$ cat config.mk
export PLATFORM = ihp-sg13g2
export DESIGN_NAME = pc_next_unit_flat
export DESIGN_NICKNAME = d
export VERILOG_FILES = /design/src/rtl/pc_next_unit_if.sv /design/src/rtl/pc_next_unit.sv /design/src/flat_wrapper.sv
export SDC_FILE = /design/constraint.sdc
export NUM_CORES = 2
export LEC_CHECK = 0
export BUFFER_PORTS_ARGS = -buffer_cell sg13g2_buf_2
export CAP_MARGIN = 30
export CORE_UTILIZATION = 40
export CTS_CLUSTER_SIZE = 8
export DETAILED_ROUTE_END_ITERATION = 8
export GPL_TIMING_DRIVEN = 0
export PLACE_DENSITY_LB_ADDON = 0.3
export SETUP_SLACK_MARGIN = 0.02
export SLEW_MARGIN = 15
export SYNTH_ARGS = -nofsm -noshare
export SYNTH_HDL_FRONTEND = slang
export SYNTH_SLANG_ARGS = --single-unit
$ cat constraint.sdc
create_clock -name clk -period 7.4 [get_ports clk]
set_clock_uncertainty 0.05 [all_clocks]
set_input_delay 0.74 -clock clk [delete_from_list [all_inputs] [get_ports clk]]
set_output_delay 0.74 -clock clk [all_outputs]
set_load 0.05 [all_outputs]
$ cat src/rtl/pc_next_unit_if.sv
// Fetch/resolve bus of the PC unit: the pipeline (master) drives stall and the
// execute-stage resolution; the PC unit (slave) returns the fetch PC, prediction and redirect.
interface pc_next_unit_if #(
  parameter int ADDR_WIDTH = 32,
  parameter int DATA_WIDTH = 32
);
  logic                  stall;
  logic [ADDR_WIDTH-1:0] pcF;
  logic                  predTakenF;
  logic [ADDR_WIDTH-1:0] predTargetF;
  logic                  resolveValid;
  logic [ADDR_WIDTH-1:0] pcE;
  logic [DATA_WIDTH-1:0] immOp;
  logic [DATA_WIDTH-1:0] result;
  logic                  jalrSrc;
  logic                  takenE;
  logic                  predTakenE;
  logic [ADDR_WIDTH-1:0] predTargetE;
  logic                  mispredict;
  logic                  misalign;

  modport master (
    output stall, resolveValid, pcE, immOp, result, jalrSrc, takenE, predTakenE, predTargetE,
    input  pcF, predTakenF, predTargetF, mispredict, misalign
  );

  modport slave (
    input  stall, resolveValid, pcE, immOp, result, jalrSrc, takenE, predTakenE, predTargetE,
    output pcF, predTakenF, predTargetF, mispredict, misalign
  );
endinterface

$ cat src/rtl/pc_next_unit.sv
// Fetch PC register with a direct-mapped BTB predictor; resolves branch/JAL/JALR
// targets from execute-stage operands and redirects fetch on a misprediction.
module pc_next_unit #(
  parameter int                    ADDR_WIDTH  = 32,
  parameter int                    DATA_WIDTH  = 32,
  parameter int                    BTB_ENTRIES = 16,
  parameter logic [ADDR_WIDTH-1:0] RESET_PC    = '0
) (
  input  logic               clk,
  input  logic               rst,
  pc_next_unit_if.slave      bus
);
  localparam int IDX   = $clog2(BTB_ENTRIES);
  localparam int TAG_W = ADDR_WIDTH - IDX - 2;

  logic [ADDR_WIDTH-1:0]  pc_q, pc_d;
  logic                   misalign_q, misalign_d;
  logic [BTB_ENTRIES-1:0] valid_q, valid_d;
  logic [TAG_W-1:0]       tag_q [BTB_ENTRIES];
  logic [ADDR_WIDTH-1:0]  tgt_q [BTB_ENTRIES];

  logic [ADDR_WIDTH-1:0]  imm_a, res_a, tgt_e, corr_pc;
  logic [IDX-1:0]         f_idx, e_idx;
  logic [TAG_W-1:0]       f_tag, e_tag;
  logic                   f_hit, e_tag_match, mispredict;

  // Operand width adaptation: truncate wider data, zero-extend narrower data.
  generate
    if (DATA_WIDTH >= ADDR_WIDTH) begin : g_trunc
      assign imm_a = bus.immOp[ADDR_WIDTH-1:0];
      assign res_a = bus.result[ADDR_WIDTH-1:0];
      if (DATA_WIDTH > ADDR_WIDTH) begin : g_drop
        logic unused_hi;
        assign unused_hi = ^{bus.immOp[DATA_WIDTH-1:ADDR_WIDTH],
                             bus.result[DATA_WIDTH-1:ADDR_WIDTH]};
      end
    end else begin : g_zext
      assign imm_a = {{(ADDR_WIDTH-DATA_WIDTH){1'b0}}, bus.immOp};
      assign res_a = {{(ADDR_WIDTH-DATA_WIDTH){1'b0}}, bus.result};
    end
  endgenerate

  logic unused_res0;
  assign unused_res0 = res_a[0];

  assign tgt_e   = bus.jalrSrc ? {res_a[ADDR_WIDTH-1:1], 1'b0} : bus.pcE + imm_a;
  assign corr_pc = bus.takenE ? tgt_e : bus.pcE + ADDR_WIDTH'(4);

  assign mispredict = bus.resolveValid &
                      ((bus.takenE != bus.predTakenE) |
                       (bus.takenE & bus.predTakenE & (tgt_e != bus.predTargetE)));

  // Fetch-side lookup reads the pre-update contents.
  assign f_idx = pc_q[IDX+1:2];
  assign f_tag = pc_q[ADDR_WIDTH-1:IDX+2];
  assign f_hit = valid_q[f_idx] && (tag_q[f_idx] == f_tag);

  assign e_idx       = bus.pcE[IDX+1:2];
  assign e_tag       = bus.pcE[ADDR_WIDTH-1:IDX+2];
  assign e_tag_match = (tag_q[e_idx] == e_tag);

  genvar gi;
  generate
    for (gi = 0; gi < BTB_ENTRIES; gi++) begin : g_valid
      always_comb begin
        valid_d[gi] = valid_q[gi];
        if (bus.resolveValid && (e_idx == IDX'(gi))) begin
          if (bus.takenE)
            valid_d[gi] = 1'b1;
          else if (e_tag_match)
            valid_d[gi] = 1'b0;
        end
      end
    end
  endgenerate

  always_comb begin
    pc_d = pc_q + ADDR_WIDTH'(4);
    if (mispredict)
      pc_d = corr_pc;
    else if (bus.stall)
      pc_d = pc_q;
    else if (f_hit)
      pc_d = tgt_q[f_idx];
  end

  assign misalign_d = bus.resolveValid & bus.takenE & (tgt_e[1] | tgt_e[0]);

  always_ff @(posedge clk or posedge rst) begin
    if (rst) begin
      pc_q       <= RESET_PC;
      valid_q    <= '0;
      misalign_q <= 1'b0;
    end else begin
      pc_q       <= pc_d;
      valid_q    <= valid_d;
      misalign_q <= misalign_d;
    end
  end

  // Tag/target storage carries no reset; the valid bits gate every use.
  always_ff @(posedge clk) begin
    if (bus.resolveValid && bus.takenE) begin
      tag_q[e_idx] <= e_tag;
      tgt_q[e_idx] <= tgt_e;
    end
  end

  assign bus.pcF         = pc_q;
  assign bus.predTakenF  = f_hit;
  assign bus.predTargetF = f_hit ? tgt_q[f_idx] : '0;
  assign bus.mispredict  = mispredict;
  assign bus.misalign    = misalign_q;
endmodule

$ cat src/flat_wrapper.sv
// flat-port wrapper written by rule: the top's interface ports become plain ports
module pc_next_unit_flat 
#(
  parameter int                    ADDR_WIDTH  = 32,
  parameter int                    DATA_WIDTH  = 32,
  parameter int                    BTB_ENTRIES = 16,
  parameter logic [ADDR_WIDTH-1:0] RESET_PC    = '0
)
  (clk, rst, bus_stall, bus_resolveValid, bus_pcE, bus_immOp, bus_result, bus_jalrSrc, bus_takenE, bus_predTakenE, bus_predTargetE, bus_pcF, bus_predTakenF, bus_predTargetF, bus_mispredict, bus_misalign);
  pc_next_unit_if #(.ADDR_WIDTH(ADDR_WIDTH), .DATA_WIDTH(DATA_WIDTH)) bus_i ();
  input  logic clk;
  input  logic rst;
  input wire logic [$bits(bus_i.stall)-1:0] bus_stall;
  input wire logic [$bits(bus_i.resolveValid)-1:0] bus_resolveValid;
  input wire logic [$bits(bus_i.pcE)-1:0] bus_pcE;
  input wire logic [$bits(bus_i.immOp)-1:0] bus_immOp;
  input wire logic [$bits(bus_i.result)-1:0] bus_result;
  input wire logic [$bits(bus_i.jalrSrc)-1:0] bus_jalrSrc;
  input wire logic [$bits(bus_i.takenE)-1:0] bus_takenE;
  input wire logic [$bits(bus_i.predTakenE)-1:0] bus_predTakenE;
  input wire logic [$bits(bus_i.predTargetE)-1:0] bus_predTargetE;
  output wire logic [$bits(bus_i.pcF)-1:0] bus_pcF;
  output wire logic [$bits(bus_i.predTakenF)-1:0] bus_predTakenF;
  output wire logic [$bits(bus_i.predTargetF)-1:0] bus_predTargetF;
  output wire logic [$bits(bus_i.mispredict)-1:0] bus_mispredict;
  output wire logic [$bits(bus_i.misalign)-1:0] bus_misalign;
  assign bus_i.stall = bus_stall;
  assign bus_i.resolveValid = bus_resolveValid;
  assign bus_i.pcE = bus_pcE;
  assign bus_i.immOp = bus_immOp;
  assign bus_i.result = bus_result;
  assign bus_i.jalrSrc = bus_jalrSrc;
  assign bus_i.takenE = bus_takenE;
  assign bus_i.predTakenE = bus_predTakenE;
  assign bus_i.predTargetE = bus_predTargetE;
  assign bus_pcF = bus_i.pcF;
  assign bus_predTakenF = bus_i.predTakenF;
  assign bus_predTargetF = bus_i.predTargetF;
  assign bus_mispredict = bus_i.mispredict;
  assign bus_misalign = bus_i.misalign;
  pc_next_unit #(.ADDR_WIDTH(ADDR_WIDTH), .DATA_WIDTH(DATA_WIDTH), .BTB_ENTRIES(BTB_ENTRIES), .RESET_PC(RESET_PC)) u_core (.clk(clk), .rst(rst), .bus(bus_i));
endmodule
==> impl_metrics.ini <==
[floorplan]
core_region_area_um2 = 242000
die_h_um = 528
die_area_um2 = 279000
die_w_um = 528
row_count = 130
num_tap_cells = 0
ioPinCount = 202
initial_utilization_pct = 40.2

[cells_and_area]
areaGrowthSynthToFinish_pct = 19.6
multi_input_area_um2 = 43500
seq_area_um2 = 47900
fin_nets = 6572
post-route-util_pct = 48.0
drive_gt1_share_pct = 7.37
fillCellCount = 13537

[worst_setup_path]
ff2ff_setup_slack_ns = 2.23
crit_cells = 16
crit_chain = buf_4 > buf_1 > buf_1 > buf_2 > buf_1 > buf_1 > buf_1 > buf_1 > buf_1 > buf_1 > buf_16 > buf_1 > mux4_1 > mux4_1 > nor2b_1 > buf_2
max_stage_delay_ns = 0.55
end_kind = output port
crit_end = bus_predTargetF[1]
crit_buf_inv = 13
cp.arrival_ns = 5.38
crit_required_ns = 6.61
ff2ff_path_depth = 16
cp_slowest_cell = buf_1
crit_start = u_core.bus.pcF[2]
crit_fanout = 8
critical_path_class = reg2out
startpoint_type = flip-flop
cpMostUsedCell = buf_1
rr_endpoint = u_core.bus.pcF[1]
crit_family = buffers and inverters
reg2reg_from = u_core.bus.pcF[2]

[sta]
max_slew.worst_pin.slew_ns = 0.792
fmax_ghz = 0.162
rsz0062_at_grt = false
hold_viol_final = 0
relSlewSlack_pct = 68.4
fin_crit_sh_pct = 83.4
finalSetupViolations = 0
drv_fanout = 1
period_needed_ns = 6.17
maxSlewViolCount = 0
setup_tns_ns = 0

[grt]
grt_pass1_vias = 43676
grt_pass1_wl_mm = 448
grt_max_degree = 17
gr-total-overflow = 0
grt_util_metal2_pct = 32.9
grtUsagemetal4_pct = 2.27
antenna_found_initial = 1
grt-busiest-layer = Metal2
grt.total_usage_pct = 15.3
gr-usage-metal3_pct = 26.2

[detailed_routing]
vias = 46127
viasPerCell = 7.16
drtIter0Drc = 4516
firstDrtPassIters = 5
post_drt_wl_per_cell_um = 52.7
drc = 0
wirelength_mm = 339
ant_nets = 0

[cts]
clk_latency_ns = 0.42
cts_hold_buf = 0
clk_path_buf_depth = 4
cts_buffers = 172
clock_sinks = 977
h-tree-depth = 5
post_cts_resize_count = 0
post-cts-setup-buffer-count = 0
cts_tree = done
clk_pin_slew_worst_paths_ns = 0.03
root_buffer = buf_16

[synthesis]
yosysSeqAreaShare_pct = 49.2
yosys_register_bits = 977
synth.distinct_cells = 43
yosysWarnings = 1
post-synth-top-area-fraction_pct = 49.2
netlist_area_um2 = 97300
muxShareOfSynthArea_pct = 22.1
synth_area_per_cell_um2 = 20.3
synth_comb_area_leader = multiplexers
synthCells = 4787
synth_xor_area_share_pct = 2.55
synth_compound_area_share_pct = 9.26
synth.area.top_cells = dfrbpq_1, mux4_1, o21ai_1
yosys.area_share.simple_pct = 10.8
yosys.area.top_type = dfrbpq_1

[min_path]
hold_class = reg2reg
min_path_cells = 2

[pwr]
cellPowerDensity_nw_per_um2 = 155
ir_drop_mv = 2.73
p_leak_nw = 8650
power.total_mw = 18.1

[place]
io_buffers = 136
hpwl_mm = 276
place_congestion = 0.575

[run]
maxCapViolations = 0

[run_status]
status = finished with violations
violations = fanout limit
## state kept, by name, indices dropped and copies added, names as in the netlist
signal               flops
u_core.tag_q           416
u_core.bus.misalign      1
u_core.bus.pcF          32
u_core.tgt_q           512
u_core.valid_q          16
## cell usage after synthesis, drive strengths merged
master,n
a21o,12
nor4,23
nand2b,27
nor2,182
buf,584
mux4,425
tiehi,1
or4,3
and2,29
and4,8
xor2,44
dfrbpq,977
nand4,33
or2,44
dlygate4sd2,1
nand3b,8
a21oi,117
and3,9
a221oi,20
inv,47
o21ai,808
nand2,819
xnor2,127
mux2,294
nor2b,44
nor3,38
nand3,44
a22oi,10
or3,9
## final cells by class
class                      count  share of cell area (%)
sequential                   977                    41.1
multi-input combinational   3177                    37.4
clock buffer                 178                    6.94
tie                          928                    5.79
buffer                       585                    4.84
timing repair buffer         549                    3.64
inverter                      47                   0.237
antenna                        2                 0.00935
clock inverter                 1                 0.00468
## routing by layer
metal / wire, µm / share of wire, % / vias to the layer above
Metal5: 3740 / 1.1 / -
Metal1: - / - / 20563
Metal2: 145000 / 43 / 22614
Metal3: 160000 / 47 / 2764
Metal4: 31200 / 9.2 / 186
## cells by family after synthesis
group,after synthesis
other,1
and+or+nand+nor,1320
xor gates and xnor gates,171
buffers and inverters,632
muxes,719
AOI/OAI and AO/OA,967
DFF,977
## report_power, final
part	switching (mW)	internal, mW
clock	1.78	3.50
combinational	2.01	1.70
sequential	0.465	8.58
## metrics by stage
stage	cell area [µm²]	worst slack [ns]	std cells	hold slack, ns
CTS	116000	1.24	6441	0.232
floorplan	104000	3.31	5714	0.212
detailed placement	108000	1.49	6262	0.225
finish	116000	1.23	6444	0.230
global placement	105000	2.45	5850	0.221
global route	116000	1.02	6442	0.242
## worst min-delay path by stage
stage / from / to / slack, ns
2_1_floorplan: u_core.tgt_q[13][7] / u_core.tgt_q[13][7] / 0.21
3_3_place_gp: u_core.tgt_q[4][3] / u_core.tgt_q[4][3] / 0.22
3_5_place_dp: u_core.tgt_q[5][4] / u_core.tgt_q[5][4] / 0.23
4_1_cts: u_core.tgt_q[2][28] / u_core.tgt_q[2][28] / 0.23
5_1_grt: u_core.tgt_q[12][9] / u_core.tgt_q[12][9] / 0.24
6_report: u_core.tgt_q[7][15] / u_core.tgt_q[7][15] / 0.23
## placed cells by master, fill, tap and decap left out, types with 4 or more instances in the layout
cell type / synthesis / final
a221oi_1: 20 / 20
and4_1: 8 / 8
nor3_1: 34 / 34
xnor2_1: 127 / 127
buf_1: 468 / 881
nand2b_1: 27 / 27
buf_8: 25 / 25
a22oi_1: 10 / 10
nand3_1: 44 / 44
and3_1: 9 / 9
a21oi_2: 12 / 12
tiehi: 1 / 928
mux4_1: 425 / 425
and2_1: 29 / 29
nor2_1: 176 / 176
nor3_2: 4 / 4
a21o_1: 12 / 12
o21ai_1: 808 / 808
mux2_2: 6 / 6
mux2_1: 288 / 288
or3_1: 6 / 6
nand3b_1: 8 / 8
buf_16: 19 / 197
nor4_1: 20 / 20
or2_1: 41 / 41
buf_2: 50 / 186
a21oi_1: 105 / 105
buf_4: 22 / 22
nor2b_1: 44 / 44
nand2_1: 816 / 816
inv_1: 42 / 43
xor2_1: 44 / 44
nand4_1: 33 / 33
dfrbpq_1: 977 / 977
nor2_2: 6 / 6
## worst min-delay path, stage by stage, from the launching register on
cell,delay (ns)
dfrbpq_1,0.17
nand2_1,0.04
o21ai_1,0.04
Note: power is estimated with default switching activity, not from simulation.
